`config.mk`:
```
export PLATFORM = asap7
export DESIGN_NAME = bfp_scheduler
export DESIGN_NICKNAME = d
export VERILOG_FILES = /design/src/rtl/bfp_scheduler.sv
export SDC_FILE = /design/constraint.sdc
export NUM_CORES = 1
export LEC_CHECK = 0
export BUFFER_PORTS_ARGS = -buffer_cell BUFx4_ASAP7_75t_R
export CORE_ASPECT_RATIO = 0.9
export CORE_MARGIN = 1
export CORE_UTILIZATION = 25
export CORNER = BC
export CTS_CLUSTER_DIAMETER = 8
export CTS_CLUSTER_SIZE = 10
export DETAILED_ROUTE_END_ITERATION = 12
export SKIP_CTS_REPAIR_TIMING = 1
export SKIP_LAST_GASP = 1
export SLEW_MARGIN = 20
export SYNTH_ARGS = -nofsm -noshare
export SYNTH_HDL_FRONTEND = slang
export SYNTH_SLANG_ARGS = --single-unit
```
`constraint.sdc`:
```
# times in ps, capacitances in fF
create_clock -name clk -period 190 [get_ports clk]
set_clock_uncertainty 5 [all_clocks]
set_input_delay 9.5 -clock clk [delete_from_list [all_inputs] [get_ports clk]]
set_output_delay 9.5 -clock clk [all_outputs]
set_load 10 [all_outputs]
```
`src/rtl/bfp_scheduler.sv`:
```
// bfp_scheduler: time-shares one combinational body-fat-percentage unit
// between a female and a male request channel. A round-robin arbiter picks
// a channel, its operands are registered onto the bfp inputs, the unit is
// given a fixed settle time, and the captured range is returned over a
// valid/ready result port tagged with the channel that produced it.
module bfp_scheduler #(
    parameter int SETTLE_CYC = 2,
    parameter int CNT_W      = 8
) (
    input  logic             clk,
    input  logic             rst_n,
    // female request channel
    input  logic             f_req,
    input  logic [7:0]       f_w,
    input  logic [7:0]       f_h,
    input  logic [7:0]       f_a,
    output logic             f_ack,
    // male request channel
    input  logic             m_req,
    input  logic [7:0]       m_w,
    input  logic [7:0]       m_h,
    input  logic [7:0]       m_a,
    output logic             m_ack,
    // drive to the shared bfp unit
    output logic [7:0]       bfp_wf,
    output logic [7:0]       bfp_hf,
    output logic [7:0]       bfp_af,
    output logic [7:0]       bfp_wm,
    output logic [7:0]       bfp_hm,
    output logic [7:0]       bfp_am,
    output logic             bfp_s,
    input  logic [7:0]       bfp_range,
    // result port
    output logic             res_valid,
    input  logic             res_ready,
    output logic [7:0]       res_range,
    output logic             res_sex,
    // status
    output logic             busy,
    output logic [CNT_W-1:0] served_cnt
);

    // A settle time below one cycle makes no sense; clamp it.
    localparam int SETTLE_EFF = (SETTLE_CYC < 1) ? 1 : SETTLE_CYC;
    // The timer only ever holds SETTLE_EFF-1 down to 0.
    localparam int TMR_W      = (SETTLE_EFF <= 1) ? 1 : $clog2(SETTLE_EFF);

    typedef enum logic [1:0] {
        IDLE   = 2'd0,
        SETTLE = 2'd1,
        HOLD   = 2'd2
    } state_e;

    localparam logic SEX_F = 1'b0;
    localparam logic SEX_M = 1'b1;

    state_e           state_q, state_d;
    logic [TMR_W-1:0] tmr_q, tmr_d;
    logic             last_grant_q, last_grant_d;
    logic             f_ack_q, f_ack_d;
    logic             m_ack_q, m_ack_d;
    logic [7:0]       wf_q, wf_d, hf_q, hf_d, af_q, af_d;
    logic [7:0]       wm_q, wm_d, hm_q, hm_d, am_q, am_d;
    logic             s_q, s_d;
    logic             res_valid_q, res_valid_d;
    logic [7:0]       res_range_q, res_range_d;
    logic             res_sex_q, res_sex_d;
    logic [CNT_W-1:0] served_q, served_d;

    // Round-robin pick: a lone requester wins; on a tie the channel that
    // was not served last wins.
    logic grant_m;
    assign grant_m = m_req & (~f_req | (last_grant_q == SEX_F));

    // Next-state and datapath decode for the IDLE/SETTLE/HOLD sequencer.
    always_comb begin
        // NOTE: every variable gets its hold/default value first so no path
        // through the case leaves one unassigned, which would infer a latch.
        state_d      = state_q;
        tmr_d        = tmr_q;
        last_grant_d = last_grant_q;
        f_ack_d      = 1'b0;
        m_ack_d      = 1'b0;
        wf_d         = wf_q;
        hf_d         = hf_q;
        af_d         = af_q;
        wm_d         = wm_q;
        hm_d         = hm_q;
        am_d         = am_q;
        s_d          = s_q;
        res_valid_d  = res_valid_q;
        res_range_d  = res_range_q;
        res_sex_d    = res_sex_q;
        served_d     = served_q;

        unique case (state_q)
            IDLE: begin
                if (f_req || m_req) begin
                    if (grant_m) begin
                        // only the granted side's operand registers move
                        wm_d    = m_w;
                        hm_d    = m_h;
                        am_d    = m_a;
                        m_ack_d = 1'b1;
                    end else begin
                        wf_d    = f_w;
                        hf_d    = f_h;
                        af_d    = f_a;
                        f_ack_d = 1'b1;
                    end
                    s_d          = grant_m;
                    last_grant_d = grant_m;
                    tmr_d        = TMR_W'(SETTLE_EFF - 1);
                    state_d      = SETTLE;
                end
            end

            SETTLE: begin
                // bfp_range is only looked at on this one edge
                if (tmr_q == '0) begin
                    res_range_d = bfp_range;
                    res_sex_d   = s_q;
                    res_valid_d = 1'b1;
                    state_d     = HOLD;
                end else begin
                    tmr_d = tmr_q - 1'b1;
                end
            end

            HOLD: begin
                if (res_valid_q && res_ready) begin
                    res_valid_d = 1'b0;
                    served_d    = served_q + 1'b1;
                    state_d     = IDLE;
                end
            end

            default: begin
                state_d = IDLE;
            end
        endcase
    end

    // State and datapath registers; reset returns everything to zero with
    // the male channel marked as last served so female wins the first tie.
    always_ff @(posedge clk or negedge rst_n) begin
        if (!rst_n) begin
            state_q      <= IDLE;
            tmr_q        <= '0;
            last_grant_q <= SEX_M;
            f_ack_q      <= 1'b0;
            m_ack_q      <= 1'b0;
            wf_q         <= '0;
            hf_q         <= '0;
            af_q         <= '0;
            wm_q         <= '0;
            hm_q         <= '0;
            am_q         <= '0;
            s_q          <= 1'b0;
            res_valid_q  <= 1'b0;
            res_range_q  <= '0;
            res_sex_q    <= 1'b0;
            served_q     <= '0;
        end else begin
            // NOTE: non-blocking so every register samples the pre-edge
            // values computed above, independent of statement order.
            state_q      <= state_d;
            tmr_q        <= tmr_d;
            last_grant_q <= last_grant_d;
            f_ack_q      <= f_ack_d;
            m_ack_q      <= m_ack_d;
            wf_q         <= wf_d;
            hf_q         <= hf_d;
            af_q         <= af_d;
            wm_q         <= wm_d;
            hm_q         <= hm_d;
            am_q         <= am_d;
            s_q          <= s_d;
            res_valid_q  <= res_valid_d;
            res_range_q  <= res_range_d;
            res_sex_q    <= res_sex_d;
            served_q     <= served_d;
        end
    end

    assign f_ack      = f_ack_q;
    assign m_ack      = m_ack_q;
    assign bfp_wf     = wf_q;
    assign bfp_hf     = hf_q;
    assign bfp_af     = af_q;
    assign bfp_wm     = wm_q;
    assign bfp_hm     = hm_q;
    assign bfp_am     = am_q;
    assign bfp_s      = s_q;
    assign res_valid  = res_valid_q;
    assign res_range  = res_range_q;
    assign res_sex    = res_sex_q;
    assign served_cnt = served_q;
    assign busy       = (state_q != IDLE);

endmodule

```
# Yosys cells after proc, flatten, opt, wreduce, memory -nomap -nowiden
# Index checks and enable logic that the tools add are counted.
# totals
register_bits,73
output_inout_bits,70
# op_classes
muxes,16
bitwise,6
eq_ne,5
n_addsub,2
n_reduce_logical,14
# op_table
op,n
3-bit AND reduction,4
1-bit 2-to-1 mux,10
"8-bit by 1-bit adder with 8-bit output, second input constant",1
2-bit AND reduction,4
2-bit 2-to-1 mux,3
"2-bit != test, second input constant",3
2-bit case mux with 3 select lines,1
2-bit nonzero test,3
1-bit inverter,4
1-bit case mux with 2 select lines,2
"2-bit by 1-bit == test with 1-bit output, second input constant",1
"2-bit == test, second input constant",1
2-bit logical NOT,1
1-bit AND,1
1-bit logical AND,1
1-bit logical OR,1
1-bit bitwise OR,1
"1-bit subtractor, second input constant",1

# Longest topological paths before layout
# Gate-level depths: netlist (run 1).
# depth
ltp_word,6
mapped_depth,7
mapped_depth_nobuf,5

# Worst setup path before layout (run 1)
# Ideal clock, no wire load.
# synth_path
path_kind,register -> register
from,register state_q[0]
to,register res_range_q[2] (netlist: res_range[2])
stages_incl_launch_ff,6
arrival_ps,161.9
setup_time_ps,14.8
slack_ps,8.3
period_less_slack_ps,181.7
required_ps,170.2
n_path_buf,2
cell_sequence,DFFASRHQNx1 INVx1 AND3x1 BUFx2 BUFx2 OA21x2
# synth_via
elab_chain_len,2
# synth_rtl
item,line,text
start: declaration,57,"state_e state_q, state_d;"
start signal: assignment,167,state_q <= state_d;
2-bit by 1-bit == test with 1-bit output,96,unique case (state_q)
2-bit AND reduction (no line),n/a,
end signal: assignment,180,res_range_q <= res_range_d;
end: declaration,66,"logic [7:0] res_range_q, res_range_d;"
# Every way passes these cells.
# A chain may end at the register's enable or synchronous reset.

# Worst setup path after layout (run 1)
# layout_path
from,register state_q[1]
to,register served_q[7] (netlist: served_cnt[7])
# layout_via
elab_chain_len,2
# layout_rtl
item,line,text
2-bit == test,96,
2-bit AND reduction (no line),n/a,
end signal: assignment,182,served_q <= served_d;
end: declaration,68,"logic [CNT_W-1:0] served_q, served_d;"
# Every way passes these cells.

==> results of run 1 <==
logic make-up (layout without fill, tap and decap cells):
group / count (synthesis) / in the layout
buffers and inverters: 86 / 353
and+or+nand+nor: 74 / 74
DFF: 73 / 73
AOI/OAI and AO/OA: 68 / 68
xor gates and xnor gates: 7 / 7
other: 1 / 73
registers in the layout (all words and copies together) (netlist names):
name	count
last_grant_q	1
bfp_am	8
state_q	2
bfp_wf	8
bfp_af	8
res_sex	1
bfp_hm	8
bfp_hf	8
f_ack	1
res_valid	1
tmr_q	1
served_cnt	8
m_ack	1
bfp_s	1
bfp_wm	8
res_range	8
layout make-up:
class                           count  area [µm²]  area share [%]
Multi-Input combinational cell    149       14.30           18.71
Clock inverter                      3      0.2479          0.3243
Clock buffer                       13       1.677           2.194
Timing Repair Buffer              263       23.31           30.50
Tap cell                           94       2.741           3.586
Sequential cell                    73       27.67           36.21
Tie cell                           73       3.193           4.178
Inverter                           74       3.281           4.292
stage by stage:
stage               power (mW)  instance area [µm²]  utilization (%)  hold slack [ps]
floorplan                2.768                49.60                -           -21.29
global placement         3.355                65.39            36.01            20.91
detailed placement       3.369                65.39            36.01            21.20
CTS                      3.806                67.32            37.07           -30.79
global route             3.986                76.43            42.09           -10.40
finish                   3.867                76.43            42.09           -7.099
cell usage after synthesis, drive strengths merged:
master     count
NOR2          32
TIEHI          1
DFFASRHQN     73
AND2          24
AOI211         2
AND3           2
OAI21          4
NAND2          5
OR5            1
OR3            3
AO21          56
BUF           12
OR2            7
INV           74
OA21           5
XNOR2          7
OA211          1
where the power goes:
part	leakage [nW]	internal [mW]	switching [mW]
registers	8.33	0.939	0.161
clock network	1.55	0.228	0.205
logic	27.7	0.919	1.42
worst paths after layout:
path / to / slack, ps / from / cells past startpoint
hold reg to reg: state_q[0]$_DFFE_PN0P_ / 34 / tmr_q$_DFFE_PN0P_ / 1
max in group asynchronous: last_grant_q$_DFFE_PN1P_ / 89 / rst_n / 5
min in group asynchronous: bfp_s$_DFFE_PN0P_ / 7 / rst_n / 5
setup / recovery: served_cnt[7]$_DFFE_PN0P_ / 6 / state_q[1]$_DFFE_PN0P_ / 5
hold / removal: res_range[2]$_DFFE_PN0P_ / -7 / bfp_range[2] / 3
setup reg to reg: served_cnt[7]$_DFFE_PN0P_ / 6 / state_q[1]$_DFFE_PN0P_ / 5
layer usage:
layer  part of all wire (%)  wire, µm  up-vias
M4                       11       122       66
M1                        -         -     1516
M6                        0         0        0
M2                       38       418     2053
M5                      5.1        57        0
M7                        0         0        -
M3                       46       515      213
worst min-delay path, stage by stage:
cell and delay (ps):
BUFx4 16, OR3x1 20, OA21x2 12
==> impl_metrics.csv, run 1 <==
group,metric,value,unit
route,drt-initial-drc-count,81,
synth,ys_warn_count,1,
synth,synth_area,46.45,µm²
synth,synth_area_leaders,"DFFASRHQNx1 (60%), AO21x1 (7.2%), INVx1 (6.9%)",
min_path,hp-class,"input port to flop",
cells_and_area,area_delta_synth_final,64.53,%
cells_and_area,layout_common_cells,"BUFx4 (139), BUFx2 (125), INVx1 (73), DFFASRHQNx1 (73), TIEHIx1 (73)",
sta,layout_setup_ws,5.793,ps
route,via_per_inst,5.186,
critical_path,critPathCaptureType,"flop",
pwr,irDropWorstVdd,11240,µV
cells_and_area,final_common_cell,"BUFx4",
critical_path,path_buf_inv,1,
global_routing,track_usage,5.174,%
sta,period_minus_slack,184.2,ps
cts,root_buffer,"BUFx4",
sta,worst_pin_slew,127.4,ps
cts,htreeDepth,3,
die,die_w,16.37,µm
place,portBuffers,130,
cells_and_area,fin_cells,742,
die,dieArea,244.4,µm²
sta,clock.fmax,5429,MHz
critical_path,critPathSlowestCell,"DFFASRHQNx1",
synth,yosysSeqAreaShare,59.57,%
cts,clock-sinks,73,
cts,clk_pin_slew,17,ps
synth,syn_area_per_cell,0.1503,µm²
die,fp-row-count,47,
sta,rsz0062_at_grt,"false",
status,violations,"hold timing",
global_routing,grt_use_m2,11.22,%
die,start_util,25.58,%
synth,synth_compound_area_share,14.22,%
critical_path,max_stage_delay,46,ps
cts,clk_path_buf_depth,2,
place,gp_congestion,0.5336,
synth,ys_ff_latch,73,
synth,synth_xor_area_share,2.448,%
sta,hold_slack,-7.099,ps
sta,min_period_over_period,96.95,%
critical_path,crit_family,"simple AND/OR/NAND/NOR gates",
cts,cts_buffers,9,
die,io_pins,131,
place,place_inst,601,
cells_and_area,diodes,0,
synth,synth_fa_ha_area_share,0,%
global_routing,m3_usage,9.053,%
synth,netlist_instances,309,
cells_and_area,drive_above_1_share,52.78,%
route,wire_per_inst,1.501,µm
synth,synth_comb_area_leader,"compound AO/OA/AOI/OAI gates",
synth,yosys.area.top_type,"DFFASRHQNx1",
critical_path,worstSetupPathType,"flop to flop",
place,pre_cts_ws,9.972,ps
flow_run,drv_cap,0,
cells_and_area,nets,704,
global_routing,use_m4,3.522,%
synth,synth-simple-area-share,14.12,%
critical_path,critPathArrivalTime,212,ps
route,vias,3848,
global_routing,grt_pass1_vias,3233,
die,die_h,14.93,µm
status,outcome,"finished, violations left",
sta,report.final.setup_viol,0,
cells_and_area,nFillCells,856,
synth,yosysTopAreaCellShare,59.57,%
global_routing,gr-total-overflow,0,
critical_path,cp_cell_sequence,"BUFx3 -> OR2x2 -> OR5x1 -> OR3x1 -> XNOR2x1",
place,hpwl,777,µm
global_routing,busiest_layer,"M2",
route,first_pass_iters,3,
sta,slew_viol_final,0,
die,core_area,181.6,µm²
route,remaining_drc_errors,0,
route,finalWirelength,1114,µm
critical_path,required,218,ps
critical_path,cp_max_fo,6,
global_routing,grt_pass1_wl,1613,µm
sta,relSlewSlack,60.20,%
synth,ys_types,24,
sta,final-hold-violation-count,23,
sta,tns,0,ps
cts,cts_tree,"built",
pwr,power.density,50600,mW/mm²
route,postRouteAntennaNets,0,
pwr,p_leak,37.58,nW
global_routing,grt_max_degree,41,
critical_path,start_kind,"flop",
cts,clk_latency,47,ps
(Power assumes the default switching activity.)
==> run 2, diff against run 1 <==
--- a/config.mk
+++ b/config.mk
@@ -8,11 +8,13 @@
 export BUFFER_PORTS_ARGS = -buffer_cell BUFx4_ASAP7_75t_R
 export CORE_ASPECT_RATIO = 0.9
 export CORE_MARGIN = 1
-export CORE_UTILIZATION = 25
+export CORE_UTILIZATION = 40
 export CORNER = BC
 export CTS_CLUSTER_DIAMETER = 8
 export CTS_CLUSTER_SIZE = 10
 export DETAILED_ROUTE_END_ITERATION = 12
+export GPL_TIMING_DRIVEN = 0
+export PLACE_DENSITY = 0.67
 export SKIP_CTS_REPAIR_TIMING = 1
 export SKIP_LAST_GASP = 1
 export SLEW_MARGIN = 20
==> run 2 against run 1 <==
The flow still finishes with violations (hold timing). Critical path depth grew 1. First-iteration DRC count shrank 19%. Count of clock-buffer cells in the layout grew 1. Sequential power is essentially flat. Worst hold slack lost 3.8 ps. Flip-flop and latch count is the same. Critical endpoint is now bfp_hf[5]$_DFFE_PN0P_. Largest power group unchanged.
==> impl_metrics.csv, run 2 (synthesis gave the netlist of run 1 again) <==
group,metric,value,unit
cells_and_area,layout_common_cells,"BUFx4 (139), BUFx2 (131), INVx1 (73), DFFASRHQNx1 (73), TIEHIx1 (73)",
flow_run,drv_cap,0,
pwr,finalPower,3.852,mW
sta,worst_pin_slew,128.9,ps
status,outcome,"finished, violations left",
die,die_h,12.22,µm
sta,clock.fmax,5427,MHz
global_routing,track_usage,7.555,%
die,core_area,112.7,µm²
critical_path,worstSetupPathType,"flop to flop",
sta,relSlewSlack,59.72,%
place,hpwl,745.1,µm
pwr,irDropWorstVdd,26280,µV
cts,clock-sinks,73,
route,drt-initial-drc-count,66,
cts,cts_buffers,9,
pwr,p_seq_share,28.5,%
route,postRouteAntennaNets,0,
pwr,combinationalPowerShare,62.1,%
sta,tns,0,ps
critical_path,critPathCaptureType,"flop",
route,vias,3901,
sta,slew_viol_final,0,
pwr,switching_share,45.96,%
global_routing,gr-total-overflow,0,
critical_path,critPathArrivalTime,211,ps
status,violations,"hold timing",
cells_and_area,final_common_cell,"BUFx4",
die,fp-row-count,37,
cells_and_area,drive_above_1_share,53.00,%
cts,clk_path_buf_depth,2,
cts,clk_latency,45,ps
cells_and_area,nets,709,
pwr,power.density,50830,mW/mm²
route,wire_per_inst,1.476,µm
sta,rsz0062_at_grt,"true",
cts,htreeDepth,3,
global_routing,grt_pass1_vias,3283,
die,dieArea,163.3,µm²
critical_path,start_kind,"flop",
sta,period_minus_slack,184.3,ps
route,finalWirelength,1070,µm
cts,root_buffer,"BUFx4",
route,first_pass_iters,3,
cells_and_area,diodes,0,
sta,hold_slack,-10.92,ps
critical_path,cp_max_fo,10,
sta,min_period_over_period,96.98,%
sta,report.final.setup_viol,0,
cts,cts_tree,"built",
global_routing,grt_pass1_wl,1581,µm
pwr,p_sw,1.770,mW
place,portBuffers,130,
route,remaining_drc_errors,0,
cells_and_area,area_delta_synth_final,63.12,%
pwr,p_clk_share,9.4,%
pwr,p_leak,37.60,nW
cts,clk_pin_slew,16,ps
die,die_w,13.36,µm
critical_path,required,217,ps
route,via_per_inst,5.381,
pwr,internal_power,2.082,mW
die,start_util,41.20,%
min_path,hp-class,"input port to flop",
sta,final-hold-violation-count,7,
place,gp_congestion,0.5192,
global_routing,grt_max_degree,74,
die,io_pins,131,
run 2: cell count changes in the layout (fill, tap and decap cells not counted), sizes merged:
cell and delta:
INV -3, BUF +6
run 2: worst max-delay path, cell delays in order (launching register included):
cell         delay, ps
DFFASRHQNx1         50
BUFx3               19
NAND2x2              7
AOI211x1            20
BUFx3               29
BUFx4f              22
AO21x1              16
run 2: worst paths after layout:
check	start	end	slack [ps]	cells past startpoint
min reg2reg	tmr_q$_DFFE_PN0P_	state_q[0]$_DFFE_PN0P_	36	1
max reg2reg	state_q[0]$_DFFE_PN0P_	bfp_hf[5]$_DFFE_PN0P_	6	6
min	m_w[7]	bfp_wm[7]$_DFFE_PN0P_	-11	3
max in group asynchronous	rst_n	bfp_hf[4]$_DFFE_PN0P_	122	4
max	state_q[0]$_DFFE_PN0P_	bfp_hf[5]$_DFFE_PN0P_	6	6
min in group asynchronous	rst_n	bfp_hm[1]$_DFFE_PN0P_	-1	3
run 2: stage by stage:
step	std cells	util [%]	instance area (µm²)	setup slack (ps)	hold WS, ps
detailed placement	585	57.67	65.03	-5.907	25.07
CTS	599	58.99	66.51	-6.707	-25.29
floorplan	381	-	49.60	8.322	-21.29
global placement	585	57.67	65.03	-4.493	24.88
finish	725	67.21	75.77	5.740	-10.92
global route	725	67.21	75.77	-2.799	-13.01
run 2: power groups by stage:
| stage | Combinational (mW) | Clock, mW | Sequential [mW] |
|---|---|---|---|
| after floorplan | 1.67 | 0 | 1.10 |
| after global placement | 2.25 | 0 | 1.11 |
| after detailed placement | 2.26 | 0 | 1.11 |
| after CTS | 2.27 | 0.370 | 1.10 |
| after global routing | 2.47 | 0.383 | 1.11 |
| final | 2.39 | 0.362 | 1.10 |
run 2: cell type report:
type,count,area [µm²]
buffer,11,1.079
clock buffer,14,1.487
fill,595,36.97
inverter,74,3.281
multi-input combinational,149,14.30
sequential,73,27.67
tap,74,2.158
tie,73,3.193
timing repair buffer,257,22.60
run 2: routing by layer:
metal	routed length, µm	share of wire [%]	global-route usage (%)
M5	49	4.6	2.932
M7	0	0	0
M3	470	44	12.52
M2	406	38	17.70
M4	143	13	4.753
M6	0	0	0
==> run 3, diff against run 2 <==
--- a/config.mk
+++ b/config.mk
@@ -15,6 +15,7 @@
 export DETAILED_ROUTE_END_ITERATION = 12
 export GPL_TIMING_DRIVEN = 0
 export PLACE_DENSITY = 0.67
+export RECOVER_POWER = 25
 export SKIP_CTS_REPAIR_TIMING = 1
 export SKIP_LAST_GASP = 1
 export SLEW_MARGIN = 20
==> constraint.sdc (replaced) <==
# times in ps, capacitances in fF
create_clock -name clk -period 190 [get_ports clk]
set_clock_uncertainty 5 [all_clocks]
set_input_delay 9.5 -clock clk [delete_from_list [all_inputs] [get_ports clk]]
set_output_delay 9.5 -clock clk [all_outputs]
set_load 2 [all_outputs]
==> run 3 against run 2 <==
The flow still finishes with violations (hold timing). Critical endpoint unchanged. First-iteration DRC count is the same. Count of clock-buffer cells in the layout is the same. Combinational power shrank 32%. Final cell count is the same. Sequential share of layout area is essentially flat. Non-clock buffer count is the same. Final area is essentially flat. Worst hold slack is the same. Global-route usage is the same.
==> impl_metrics.csv, run 3 (synthesis gave the netlist of run 1 again) <==
group,metric,value,unit
die,fp-row-count,37,
die,start_util,41.20,%
cts,clk_latency,45,ps
critical_path,cp_max_fo,10,
cts,root_buffer,"BUFx4",
cts,cts_buffers,9,
cts,cts_tree,"built",
die,core_area,112.7,µm²
cts,clock-sinks,73,
route,wl_m3,470,µm
die,die_w,13.36,µm
sta,report.final.setup_viol,0,
sta,hold_slack,-10.92,ps
route,postRouteAntennaNets,0,
die,io_pins,131,
sta,clock.fmax,5427,MHz
cts,clk_pin_slew,16,ps
status,outcome,"finished, violations left",
sta,worst_pin_slew,203.0,ps
cells_and_area,area_delta_synth_final,63.06,%
pwr,power.density,40780,mW/mm²
sta,layout_setup_ws,5.740,ps
sta,final-hold-violation-count,6,
cells_and_area,multi_input_comb_area,14.30,µm²
cells_and_area,drive_above_1_share,53.00,%
die,dieArea,163.3,µm²
global_routing,track_usage,7.555,%
cells_and_area,final_common_cell,"BUFx4",
route,finalWirelength,1070,µm
critical_path,required,217,ps
cells_and_area,layout_common_cells,"BUFx4 (138), BUFx2 (132), INVx1 (73), DFFASRHQNx1 (73), TIEHIx1 (73)",
place,hpwl,745.1,µm
pwr,p_leak,37.57,nW
critical_path,critPathArrivalTime,211,ps
cells_and_area,regArea,27.67,µm²
critical_path,critPathCaptureType,"flop",
sta,min_period_over_period,96.98,%
place,portBuffers,130,
route,via_per_inst,5.381,
route,vias,3901,
flow_run,drv_cap,0,
cells_and_area,postLayoutCellArea,75.74,µm²
min_path,hp-class,"input port to flop",
cts,htreeDepth,3,
pwr,irDropWorstVdd,18710,µV
route,route.m4.wl,143,µm
sta,period_minus_slack,184.3,ps
global_routing,grt_max_degree,74,
place,place_inst,585,
route,remaining_drc_errors,0,
global_routing,grt_pass1_wl,1581,µm
status,violations,"hold timing",
cells_and_area,fin_cells,725,
place,gp_congestion,0.5192,
die,die_h,12.22,µm
cells_and_area,nets,709,
sta,rsz0062_at_grt,"true",
cells_and_area,diodes,0,
route,drt-initial-drc-count,66,
place,placed_cell_area,65.03,µm²
sta,slew_viol_final,0,
critical_path,start_kind,"flop",
route,wire_per_inst,1.476,µm
global_routing,grt_pass1_vias,3283,
route,first_pass_iters,3,
cts,clk_path_buf_depth,2,
critical_path,worstSetupPathType,"flop to flop",
route,drt-m2-wl,406,µm
sta,relSlewSlack,36.56,%
global_routing,gr-total-overflow,0,
place,pre_cts_ws,-5.907,ps
cells_and_area,nFillCells,596,
## run 3: cell count changes in the layout (fill, tap and decap cells not counted)
cell	delta
BUFx4	-1
BUFx2	+1
## run 3: report_power, final
part / total, mW / switching [mW] / internal (mW)
Clock: 0.362 / 0.182 / 0.180
Sequential: 1.10 / 0.157 / 0.941
Combinational: 1.63 / 0.684 / 0.945
Total: 3.09 / 1.02 / 2.07
## run 3: cell type report
cell class                 instances  share of cell area, %
buffer                            11                  1.424
clock buffer                      14                  1.963
sequential                        73                  36.54
timing repair buffer             257                  29.80
inverter                          74                  4.331
tap                               74                  2.849
multi-input combinational        149                  18.88
tie                               73                  4.216
## run 3: per-layer routing
metal	global-route usage, %	vias up	share of wire [%]
M7	0	-	0
M6	0	0	0
M5	2.932	0	4.6
M4	4.753	59	13
M3	12.52	257	44
M2	17.70	2061	38
M1	-	1524	-
## run 3: per-stage QoR
step                total power [mW]  setup TNS [ps]  util [%]
CTS                            2.977          -134.6     58.99
global placement               2.602          -23.79     57.67
detailed placement             2.616          -74.60     57.67
global route                   3.204          -19.48     67.18
finish                         3.089               0     67.18
floorplan                      2.016               0         -
## run 3: final timing paths
| path | from | to | slack, ps | cells after the start |
|---|---|---|---|---|
| setup / recovery | state_q[0]$_DFFE_PN0P_ | bfp_hf[5]$_DFFE_PN0P_ | 6 | 6 |
| hold / removal | m_w[7] | bfp_wm[7]$_DFFE_PN0P_ | -11 | 3 |
| setup reg to reg | state_q[0]$_DFFE_PN0P_ | bfp_hf[5]$_DFFE_PN0P_ | 6 | 6 |
| hold reg to reg | tmr_q$_DFFE_PN0P_ | state_q[0]$_DFFE_PN0P_ | 36 | 1 |
| max in group asynchronous | rst_n | last_grant_q$_DFFE_PN1P_ | 87 | 3 |
| min in group asynchronous | rst_n | bfp_hm[1]$_DFFE_PN0P_ | 19 | 3 |
## run 3: critical path: stages (launching register included)
cell,delay (ps)
DFFASRHQNx1,50
BUFx3,19
NAND2x2,7
AOI211x1,20
BUFx3,29
BUFx4f,22
AO21x1,16
